## config.mk

```make
export PLATFORM = asap7
export DESIGN_NAME = victim_buffer
export DESIGN_NICKNAME = d
export VERILOG_FILES = /design/src/rtl/vc_pkg.sv /design/src/rtl/vc_first_free.sv /design/src/rtl/victim_buffer.sv
export SDC_FILE = /design/constraint.sdc
export NUM_CORES = 1
export LEC_CHECK = 0
export BUFFER_PORTS_ARGS = -buffer_cell BUFx4_ASAP7_75t_R
export CORE_MARGIN = 1
export CORE_UTILIZATION = 40
export CORNER = TC
export DETAILED_ROUTE_END_ITERATION = 7
export PLACE_DENSITY = 0.62
export SYNTH_ARGS = -nofsm -noshare
export SYNTH_HDL_FRONTEND = slang
export SYNTH_SLANG_ARGS = --single-unit
export TNS_END_PERCENT = 50
```

## constraint.sdc

```tcl
# times in ps, capacitances in fF
create_clock -name clk -period 1860 [get_ports clk]
set_clock_uncertainty 5 [all_clocks]
set_input_delay 279 -clock clk [delete_from_list [all_inputs] [get_ports clk]]
set_output_delay 279 -clock clk [all_outputs]
set_load 10 [all_outputs]
```

## src/rtl/vc_pkg.sv

```systemverilog
// Shared types and defaults for the victim buffer: entry record, default sizes, occupancy width helper.
package vc_pkg;

  localparam int VC_ENTRIES = 4;
  localparam int VC_TAG_W   = 26;
  localparam int VC_DATA_W  = 32;

  typedef struct packed {
    logic                 valid;
    logic                 dirty;
    logic [VC_TAG_W-1:0]  tag;
    logic [VC_DATA_W-1:0] data;
  } vc_entry_t;

  // Width able to hold 0..entries inclusive, i.e. $clog2(entries)+1.
  function automatic int vc_occ_w(input int entries);
    int w;
    w = 0;
    while ((1 << w) < entries) w = w + 1;
    return w + 1;
  endfunction

endpackage

```

## src/rtl/vc_first_free.sv

```systemverilog
// Priority encoder: index of the lowest clear bit in a valid vector; combinational, no flow control.
module vc_first_free #(
  parameter int N  = 4,
  parameter int IW = $clog2(N)
) (
  input  logic [N-1:0]  valid,
  output logic          found,
  output logic [IW-1:0] index
);

  always_comb begin
    found = 1'b0;
    index = '0;
    for (int i = N - 1; i >= 0; i--) begin
      if (!valid[i]) begin
        found = 1'b1;
        index = IW'(i);
      end
    end
  end

endmodule

```

## src/rtl/victim_buffer.sv

```systemverilog
// Fully-associative victim cache behind a direct-mapped L1; probe response one cycle later,
// dirty displaced lines pulse out on the write-back port; no backpressure on either side.
module victim_buffer
  import vc_pkg::*;
#(
  parameter int ENTRIES = VC_ENTRIES,
  parameter int TAG_W   = VC_TAG_W,
  parameter int DATA_W  = VC_DATA_W
) (
  input  logic                           clk,
  input  logic                           reset,
  input  logic                           lookup_valid,
  input  logic [TAG_W-1:0]               lookup_tag,
  input  logic                           insert_valid,
  input  logic [TAG_W-1:0]               insert_tag,
  input  logic [DATA_W-1:0]              insert_data,
  input  logic                           insert_dirty,
  output logic                           resp_valid,
  output logic                           resp_hit,
  output logic [DATA_W-1:0]              resp_data,
  output logic                           resp_dirty,
  output logic                           wb_valid,
  output logic [TAG_W-1:0]               wb_tag,
  output logic [DATA_W-1:0]              wb_data,
  output logic [vc_occ_w(ENTRIES)-1:0]   occupancy
);

  localparam int IW = $clog2(ENTRIES);
  localparam int OW = vc_occ_w(ENTRIES);

  vc_entry_t          ent_q [ENTRIES];
  vc_entry_t          ent_d [ENTRIES];
  logic [IW-1:0]      repl_ptr;
  logic [ENTRIES-1:0] valid_vec, probe_miss_vec, ins_miss_vec;
  logic               probe_hit, ins_match, free_found, replace, same_slot;
  logic [IW-1:0]      probe_idx, ins_match_idx, free_idx, ins_idx;
  logic [OW-1:0]      occ_d;

  always_comb begin
    valid_vec      = '0;
    probe_miss_vec = '1;
    ins_miss_vec   = '1;
    for (int i = 0; i < ENTRIES; i++) begin
      valid_vec[i]      = ent_q[i].valid;
      probe_miss_vec[i] = !(lookup_valid && ent_q[i].valid && ent_q[i].tag == VC_TAG_W'(lookup_tag));
      ins_miss_vec[i]   = !(insert_valid && ent_q[i].valid && ent_q[i].tag == VC_TAG_W'(insert_tag));
    end
  end

  // The encoder finds the lowest clear bit, so inverted match vectors yield the matching slot.
  vc_first_free #(.N(ENTRIES), .IW(IW)) u_free  (.valid(valid_vec),      .found(free_found), .index(free_idx));
  vc_first_free #(.N(ENTRIES), .IW(IW)) u_probe (.valid(probe_miss_vec), .found(probe_hit),  .index(probe_idx));
  vc_first_free #(.N(ENTRIES), .IW(IW)) u_imatch(.valid(ins_miss_vec),   .found(ins_match),  .index(ins_match_idx));

  always_comb begin
    ins_idx   = repl_ptr;
    same_slot = probe_hit && ins_match && (probe_idx == ins_match_idx);
    if (ins_match)       ins_idx = ins_match_idx;
    else if (probe_hit)  ins_idx = probe_idx;
    else if (free_found) ins_idx = free_idx;
    replace = insert_valid && !ins_match && !probe_hit && !free_found;
  end

  always_comb begin
    ent_d = ent_q;
    if (probe_hit) ent_d[probe_idx].valid = 1'b0;
    if (insert_valid) begin
      ent_d[ins_idx].valid = 1'b1;
      ent_d[ins_idx].tag   = VC_TAG_W'(insert_tag);
      ent_d[ins_idx].data  = VC_DATA_W'(insert_data);
      // A line probed out in the same cycle comes back fresh, so its old dirty bit is not merged.
      ent_d[ins_idx].dirty = (ins_match && !same_slot) ? (ent_q[ins_idx].dirty | insert_dirty)
                                                        : insert_dirty;
    end
    occ_d = '0;
    for (int i = 0; i < ENTRIES; i++) occ_d = occ_d + OW'(ent_d[i].valid);
  end

  always_ff @(posedge clk or posedge reset) begin
    if (reset) begin
      for (int i = 0; i < ENTRIES; i++) ent_q[i] <= '0;
      repl_ptr   <= '0;
      resp_valid <= 1'b0;
      resp_hit   <= 1'b0;
      resp_data  <= '0;
      resp_dirty <= 1'b0;
      wb_valid   <= 1'b0;
      wb_tag     <= '0;
      wb_data    <= '0;
      occupancy  <= '0;
    end else begin
      ent_q      <= ent_d;
      occupancy  <= occ_d;
      if (replace) repl_ptr <= repl_ptr + 1'b1;
      resp_valid <= lookup_valid;
      resp_hit   <= probe_hit;
      resp_data  <= probe_hit ? DATA_W'(ent_q[probe_idx].data) : '0;
      resp_dirty <= probe_hit && ent_q[probe_idx].dirty;
      wb_valid   <= replace && ent_q[repl_ptr].dirty;
      wb_tag     <= (replace && ent_q[repl_ptr].dirty) ? TAG_W'(ent_q[repl_ptr].tag) : '0;
      wb_data    <= (replace && ent_q[repl_ptr].dirty) ? DATA_W'(ent_q[repl_ptr].data) : '0;
    end
  end

endmodule

```

==> flow_summary.ini, run 1 <==
[critical_path]
worstPathRequired_ps = 1926
crit_type = in -> reg
critPathMaxFanout = 69
arrival_ps = 933
r2r_setup_slack_ps = 1102
end_kind = flop
worst_setup_path_start_kind = input pin

[pwr]
pwr_density_cell_mw_per_mm2 = 3940
p_leak_uw = 0.232
ir_worst_vdd_mv = 2.47

[logic_synthesis]
synth_comb_area_leader = compound AO/OA/AOI/OAI gates
synthDominantCellAreaShare_pct = 42.8
ys_seq_area_share_pct = 42.8
ys_types = 45
synth_area_leader_cell = DFFASRHQNx1
syn_avg_cell_area_um2 = 0.141
ys.warnings.count = 1
synthAdderAreaFrac_pct = 0.0679
synth-xor-area-share_pct = 7.56
synth-compound-area-share_pct = 22.5
synthTopCellsByArea = DFFASRHQNx1 (43%), OA211x2 (7.3%), NAND2x1 (7.1%)
synth_cells = 2133
synth-simple-area-share_pct = 17.7
synth-seq-cells = 339
mappedNetlistArea_um2 = 300

[placement]
dp_hpwl_um = 5460
pre_cts_slack_ps = 909
dp.cells = 2760
portBuffers = 185
gp_congestion = 0.666

[floorplan]
start_util_pct = 40.2
num_io_pins = 186
core-area_um2 = 747
die_height_um = 29.4
dieArea_um2 = 865
fp.dieW_um = 29.4
placementRows = 101

[detailed_routing]
wire_per_inst_um = 2.88
first_iter_violations = 619
drt_first_pass_iters = 4
wl_m2_um = 2960
wl_m4_um = 818
wl_m3_um = 4000
drc = 0
ant_nets = 0
num_vias = 21200
routed_via_density = 7.59
routed_wl_um = 8040

[sta]
grt_setup_unrepaired = no
tightest_slew_ps = 369
hold_viol = 0
hold_slack_ps = 51.6
setup-tns-final_ps = 0
setup_viol = 0
relSlewSlack_pct = -15.4
setup_slack_ps = 993
period_share_pct = 46.6
max_freq_mhz = 1150
report.final.slew_viol_count = 63
min_period_ps = 867

[clock_tree]
insertion_delay_ps = 96
holdBufCountCts = 0
cts_made_buffers = 21
cts_sinks = 339
cts_max_level = 1
cts_tree = done
root_buffer = BUFx8
cts_max_path_buffers = 3
cts_resized = 0
cts_setup_buffers = 0
path_clk_slew_ps = 17

[cells_and_area]
areaGrowthSynthToFinish_pct = 11.6
multiInputGateArea_um2 = 143
fin_util_pct = 44.9
final_layout_size_suffix_gt1_share_pct = 35.5
diodes = 0
nNetsFinal = 2620
fill_cells = 3751
post_layout_nonfiller_instances = 2795
ff_latch_area_um2 = 129

[min_path]
hp-class = reg -> reg

[global_route]
grt_pass1_wl_um = 11700
grt_util_all_layers_pct = 10.9
grt_max_degree = 119
grt-ovfl-total = 0
grt_pass1_vias = 18700

[flow_run]
cap_violations = 0

[run_status]
status = complete, but fails checks
violations = max-slew violations
-- through the flow --
stage	area (µm²)	total power [µW]
after global placement	327	1140
after CTS	335	1320
after floorplan	315	1060
after global routing	335	1360
after detailed placement	327	1150
final	335	1320
-- layer usage --
layer	track usage (%)	share of wire (%)	vias up
M1	-	-	7506
M2	25.1	37	12100
M3	23.1	50	1404
M4	2.87	10	187
M5	2.24	3.3	0
M6	0	0	0
M7	0	0	-
-- cell usage in the layout, fill, tap and decap left out, types with 4 or more instances in the layout --
master,Yosys,layout
DFFASRHQNx1,339,339
TIEHIx1,1,339
INVx1,270,268
NAND2x1,243,243
OA211x2,188,188
BUFx4,0,185
AO21x1,160,160
OA21x2,159,159
NOR2x1,141,141
XOR2x2,72,72
AND2x2,71,71
XNOR2x2,62,62
AO21x2,61,61
AND4x1,30,30
OR4x1,26,26
OR2x2,21,21
BUFx16f,0,18
BUFx3,38,15
OA22x2,14,14
AOI22x1,13,13
AND5x1,13,13
OR3x1,11,11
AND3x1,11,11
AO221x1,9,8
OAI22x1,7,7
XNOR2x1,6,6
AO22x1,5,5
BUFx8,0,5
NOR3x1,4,4
BUFx10,0,4
BUFx6f,15,4
-- state kept, by name, summed over array words and instances (netlist names) --
signal,flops
wb_valid,1
wb_tag,26
occupancy,3
resp_data,32
resp_valid,1
resp_hit,1
ent_q,240
resp_dirty,1
wb_data,32
repl_ptr,2
-- cells in the mapped netlist (all sizes together) --
cell and instances:
OR2 21, AOI22 13, AND5 14, OA22 14, DFFASRHQN 339, NOR2 142
OAI21 3, XNOR2 68, NAND3 2, OR3 11, OA222 3, TIEHI 1
AND2 71, OR5 3, AO221 9, AOI21 3, AND3 11, NOR3 4
OA21 159, FA 1, BUF 168, AOI221 2, AO22 5, OAI22 7
AO21 221, XOR2 73, AO222 2, AO211 1, INV 271, NAND2 244
AND4 33, OA211 188, OR4 26
-- cell families after synthesis --
group | Yosys count
DFF | 339
xor gates and xnor gates | 141
adders and majority gates | 1
AOI/OAI and AO/OA | 630
and+or+nand+nor | 582
buffers and inverters | 439
other | 1
-- cell type report --
type                    instances  share of cell area (%)
repair buffers                204                    6.19
clock inverters                 6                   0.256
tie cells                     339                    4.42
inverters                     271                    3.56
well taps                     253                    2.20
flip-flops and latches        339                    38.3
clock buffers                  29                    2.27
multi-input cells            1354                    42.8
-- path summary, 6_finish.rpt --
path                                        start  depth (start not counted)                     end
min in group asynchronous                   reset                          2  ent_q[139]$_DFFE_PP0P_
hold reg to reg            ent_q[187]$_DFFE_PP0P_                          1  resp_data[7]$_DFF_PP0_
setup / recovery                    lookup_tag[5]                         10  resp_data[4]$_DFF_PP0_
hold / removal             ent_q[187]$_DFFE_PP0P_                          1  resp_data[7]$_DFF_PP0_
max in group asynchronous                   reset                          3  ent_q[165]$_DFFE_PP0P_
setup reg to reg           ent_q[218]$_DFFE_PP0P_                          9  resp_data[4]$_DFF_PP0_
-- critical path, cell delays in order --
cell and delay (ps):
BUFx4 27, XNOR2x2 38, OR4x1 41, OR2x2 30, OR5x1 53, AND2x2 69
NAND2x1 146, BUFx3 108, OA211x2 56, OA21x2 25
-- power by group --
group	total, µW	switching [µW]	internal [µW]
Sequential	455	116	338
Clock	166	78.8	87.5
Combinational	699	342	357
Total	1320	537	783
(Power assumes the default switching activity.)
==> inputs of run 2 (changes only) <==
Clock period 1860 ps to 810 ps, I/O delays scaled along.
==> flow_summary.ini, run 2 (synthesized netlist as in run 1, its figures left out) <==
[run_status]
status = complete, no violations

[sta]
relSlewSlack_pct = 0.963
report.final.slew_viol_count = 0
min_period_ps = 624
max_freq_mhz = 1600
period_share_pct = 77.1
hold_viol = 0
tightest_slew_ps = 317
grt_setup_unrepaired = no
setup-tns-final_ps = 0
setup_viol = 0

[clock_tree]
root_buffer = BUFx8
cts_resized = 0
cts_sinks = 339
cts_made_buffers = 21
cts_max_path_buffers = 3
cts_tree = done
path_clk_slew_ps = 19
cts_max_level = 1
cts_setup_buffers = 0
insertion_delay_ps = 97
holdBufCountCts = 0

[floorplan]
fp.dieW_um = 29.4
placementRows = 101
start_util_pct = 40.2
num_io_pins = 186
core-area_um2 = 747
die_height_um = 29.4
dieArea_um2 = 865

[pwr]
power.total_uw = 3040
share_seq_of_total_power_pct = 34.3
switching_power_uw = 1240
pwr_density_cell_mw_per_mm2 = 9040
p_int_uw = 1800
pwr-share-comb_pct = 53.3
clkPwrFrac_pct = 12.4
p_leak_uw = 0.234
switching_share_pct = 40.8
ir_worst_vdd_mv = 3.91

[detailed_routing]
routed_via_density = 7.63
ant_nets = 0
num_vias = 21400
wire_per_inst_um = 2.89
drc = 0
drt_first_pass_iters = 4
first_iter_violations = 710
routed_wl_um = 8100

[critical_path]
r2r_setup_slack_ps = 186
worst_setup_path_start_kind = flop
r2r_cells = 11
end_kind = flop
r2r-start = ent_q[236]$_DFFE_PP0P_
critPathMaxFanout = 118
crit_type = reg -> reg
r2r_end = ent_q[190]$_DFFE_PP0P_
worstPathRequired_ps = 887
arrival_ps = 702

[cells_and_area]
reg_top3 = ent_q (240), resp_data (32), wb_data (32)
top_register = ent_q
fill_cells = 3748
nNetsFinal = 2622
largest_reg_flops = 240
final_layout_size_suffix_gt1_share_pct = 35.6
design_area_um2 = 337
diodes = 0
areaGrowthSynthToFinish_pct = 12.1
final_cell_mix = DFFASRHQNx1 (339), TIEHIx1 (339), INVx1 (268)

[placement]
dp_hpwl_um = 5390
dpl_cell_area_um2 = 327
portBuffers = 185
gp_congestion = 0.670

[global_route]
grt_pass1_vias = 18600
grt_max_degree = 151
grt_util_all_layers_pct = 11.0
grt_pass1_wl_um = 11700
grt-ovfl-total = 0

[min_path]
hp-class = in -> async

[flow_run]
cap_violations = 0
run 2: worst max-delay path by stage:
stage / start / to / slack [ps] / cells past startpoint
after global routing: ent_q[163]$_DFFE_PP0P_ / resp_data[0]$_DFF_PP0_ / 176 / 9
after global placement: lookup_tag[6] / wb_data[5]$_DFF_PP0_ / 177 / 12
after detailed placement: lookup_tag[6] / wb_data[14]$_DFF_PP0_ / 174 / 12
after CTS: ent_q[236]$_DFFE_PP0P_ / ent_q[2]$_DFFE_PP0P_ / 221 / 11
after floorplan: lookup_tag[0] / occupancy[1]$_DFF_PP0_ / 176 / 15
final: ent_q[236]$_DFFE_PP0P_ / ent_q[190]$_DFFE_PP0P_ / 186 / 11
run 2: per-stage QoR:
stage	hold slack [ps]	worst slack, ps	util, %	instances
finish	36.5	186	45.1	2799
global route	34.4	176	45.1	2799
detailed placement	61.3	174	43.8	2760
CTS	33.4	221	45.0	2797
floorplan	52.9	176	-	2471
global placement	61.3	177	43.8	2760
run 2: area by class of cell:
class / instances / area [µm²] / share of cell area (%)
Multi-Input combinational cell: 1354 / 143 / 42.6
Sequential cell: 339 / 129 / 38.2
Timing Repair Buffer: 206 / 22.1 / 6.55
Tie cell: 339 / 14.8 / 4.40
Inverter: 271 / 12.0 / 3.56
Clock buffer: 30 / 7.52 / 2.23
Tap cell: 253 / 7.38 / 2.19
Clock inverter: 7 / 0.860 / 0.256
run 2: power groups by stage:
| stage | Sequential [µW] | Combinational, µW | Clock [µW] |
|---|---|---|---|
| floorplan | 976 | 1450 | 0 |
| global placement | 1050 | 1580 | 0 |
| detailed placement | 1050 | 1600 | 0 |
| CTS | 1040 | 1600 | 384 |
| global route | 1060 | 1680 | 400 |
| finish | 1040 | 1620 | 379 |
run 2: per-layer routing:
layer  global-route usage [%]  vias up  wire, µm
M1                          -     7509         -
M2                       25.3    12200      2900
M3                       23.4     1495      4080
M4                       2.83      169       860
M5                       2.21        2       258
M6                          0        0         0
M7                          0        -         0
run 2: worst max-delay path, stage by stage, from the launching register on:
cell	delay [ps]
DFFASRHQNx1	97
AND2x2	41
OR4x1	36
OR4x1	40
OR4x1	64
NAND2x1	30
OAI21x1	23
NAND2x1	28
AND4x2	42
BUFx6f	66
NOR2x1	33
AO21x1	29
==> inputs of run 3 (changes only) <==
Settings changed: PLACE_DENSITY 0.62 to 0.64.
Clock period 810 ps to 520 ps, I/O delays scaled along.
==> flow_summary.ini, run 3 (synthesized netlist as in run 1, its figures left out) <==
[cells_and_area]
areaGrowthSynthToFinish_pct = 19.6
diodes = 0
reg_top3 = ent_q (240), resp_data (32), wb_data (32)
post_layout_nonfiller_instances = 3026
top_register = ent_q
largest_reg_flops = 240
final_layout_size_suffix_gt1_share_pct = 41.0
nNetsFinal = 2848
final_cell_mix = DFFASRHQNx1 (339), TIEHIx1 (339), INVx1 (268)

[floorplan]
die_height_um = 29.4
dieArea_um2 = 865
start_util_pct = 40.2
fp.dieW_um = 29.4
core-area_um2 = 747
placementRows = 101
num_io_pins = 186

[critical_path]
critPathMaxFanout = 88
max_stage_delay_ps = 80
r2r_cells = 12
worstPathRequired_ps = 598
crit_chain = BUFx3 -> OA21x2 -> AND4x1 -> AND5x1 -> AND5x1 -> OA21x2 -> OR2x2 -> AND5x2 -> BUFx3 -> BUFx16f -> NOR2x1 -> AO21x2
worst_setup_path_start_kind = flop
cp_slowest_cell = DFFASRHQNx1
path_depth = 12
arrival_ps = 605
path_delay_family = simple AND/OR/NAND/NOR gates
crit_type = reg -> reg
end_kind = flop
cp_num_buf_inv = 3

[global_route]
grt_pass1_vias = 20200
grt-ovfl-total = 0
grt_util_all_layers_pct = 11.3
grt_max_degree = 163
grt_pass1_wl_um = 12100

[detailed_routing]
first_iter_violations = 594
wl_m3_um = 4170
wl_m2_um = 2850
drt_first_pass_iters = 4
routed_wl_um = 8360
num_vias = 22400
drc = 0
ant_nets = 0
wire_per_inst_um = 2.76
routed_via_density = 7.39
wl_m4_um = 892

[sta]
max_freq_mhz = 1900
relSlewSlack_pct = 20.4
min_period_ps = 527
report.final.slew_viol_count = 0
setup-tns-final_ps = -78.7
grt_setup_unrepaired = yes
setup_slack_ps = -7.11
hold_viol = 0
period_share_pct = 101
tightest_slew_ps = 255
setup_viol = 28

[placement]
portBuffers = 185
dp_hpwl_um = 5900
dp.cells = 2973
gp_congestion = 0.652

[min_path]
hold_depth = 2
hp-class = in -> reg

[clock_tree]
root_buffer = BUFx8
cts_made_buffers = 21
cts_sinks = 339
path_clk_slew_ps = 19
insertion_delay_ps = 98
cts_max_path_buffers = 3
cts_tree = done
cts_max_level = 1

[pwr]
clkPwrFrac_pct = 12.1
switching_share_pct = 40.2
ir_worst_vdd_mv = 6.12
p_leak_uw = 0.268
p_int_uw = 2980
switching_power_uw = 2000
pwr-share-comb_pct = 57.4
share_seq_of_total_power_pct = 30.4
pwr_density_cell_mw_per_mm2 = 13900

[flow_run]
cap_violations = 0

[run_status]
status = complete, but fails checks
violations = negative setup slack
## run 3: cell types whose count changed in the layout (fill, tap and decap cells not counted), moves of 2 or more
| cell | delta |
|---|---|
| NOR2x2 | +2 |
| BUFx6f | +29 |
| INVx4 | +2 |
| NOR2x1 | -2 |
| INVx5 | +3 |
| BUFx4 | +3 |
| INVx3 | -2 |
| BUFx3 | +191 |
## run 3: per-stage QoR
stage | worst slack, ps | hold slack, ps | power [µW] | utilization (%) | instance area (µm²)
finish | -7.11 | 6.44 | 4980 | 48.1 | 359
detailed placement | -33.8 | 56.5 | 4350 | 46.7 | 348
global placement | -34.4 | 57.6 | 4320 | 46.7 | 348
floorplan | -51.0 | 52.9 | 3780 | - | 316
CTS | -3.29 | 3.37 | 4950 | 47.9 | 358
global route | -15.0 | 2.66 | 5130 | 48.1 | 359
## run 3: path summary, 6_finish.rpt
check,startpoint,to,slack (ps)
setup / recovery,ent_q[102]$_DFFE_PP0P_,ent_q[71]$_DFFE_PP0P_,-7
hold / removal,insert_data[7],ent_q[7]$_DFFE_PP0P_,6
setup reg to reg,ent_q[102]$_DFFE_PP0P_,ent_q[71]$_DFFE_PP0P_,-7
hold reg to reg,ent_q[187]$_DFFE_PP0P_,resp_data[7]$_DFF_PP0_,57
max in group asynchronous,reset,wb_tag[9]$_DFF_PP0_,293
min in group asynchronous,reset,wb_valid$_DFF_PP0_,10
## run 3: repair_timing
| action | in CTS | in global routing |
|---|---|---|
| pin swaps | 16 | 13 |
| hold buffers | 1 | 0 |
| setup endpoints to repair | 61 | 103 |
| setup buffers | 4 | 9 |
| gates resized for setup | 2 | 9 |
| hold endpoints to repair | 8 | 0 |
## run 3: power groups by stage
stage          clock (µW)  sequential [µW]  combinational (µW)
6_report              603             1510                2860
5_1_grt               631             1530                2960
4_1_cts               609             1520                2820
3_5_place_dp            0             1530                2810
3_3_place_gp            0             1530                2790
2_1_floorplan           0             1520                2270
## run 3: per-layer routing
metal	vias to the layer above	part of all wire (%)	track usage [%]
M7	-	0	0
M6	0	0.036	0
M5	4	5.2	3.58
M4	241	11	2.95
M3	1604	50	23.9
M2	12500	34	24.7
M1	7962	-	-
## run 3: final cells by class
type	instances	area, µm²
sequential	339	129
clock buffer	28	7.41
multi-input combinational	1354	144
tap	253	7.38
fill	3824	387
timing repair buffer	432	44.0
tie	339	14.8
inverter	271	12.0
clock inverter	10	1.24
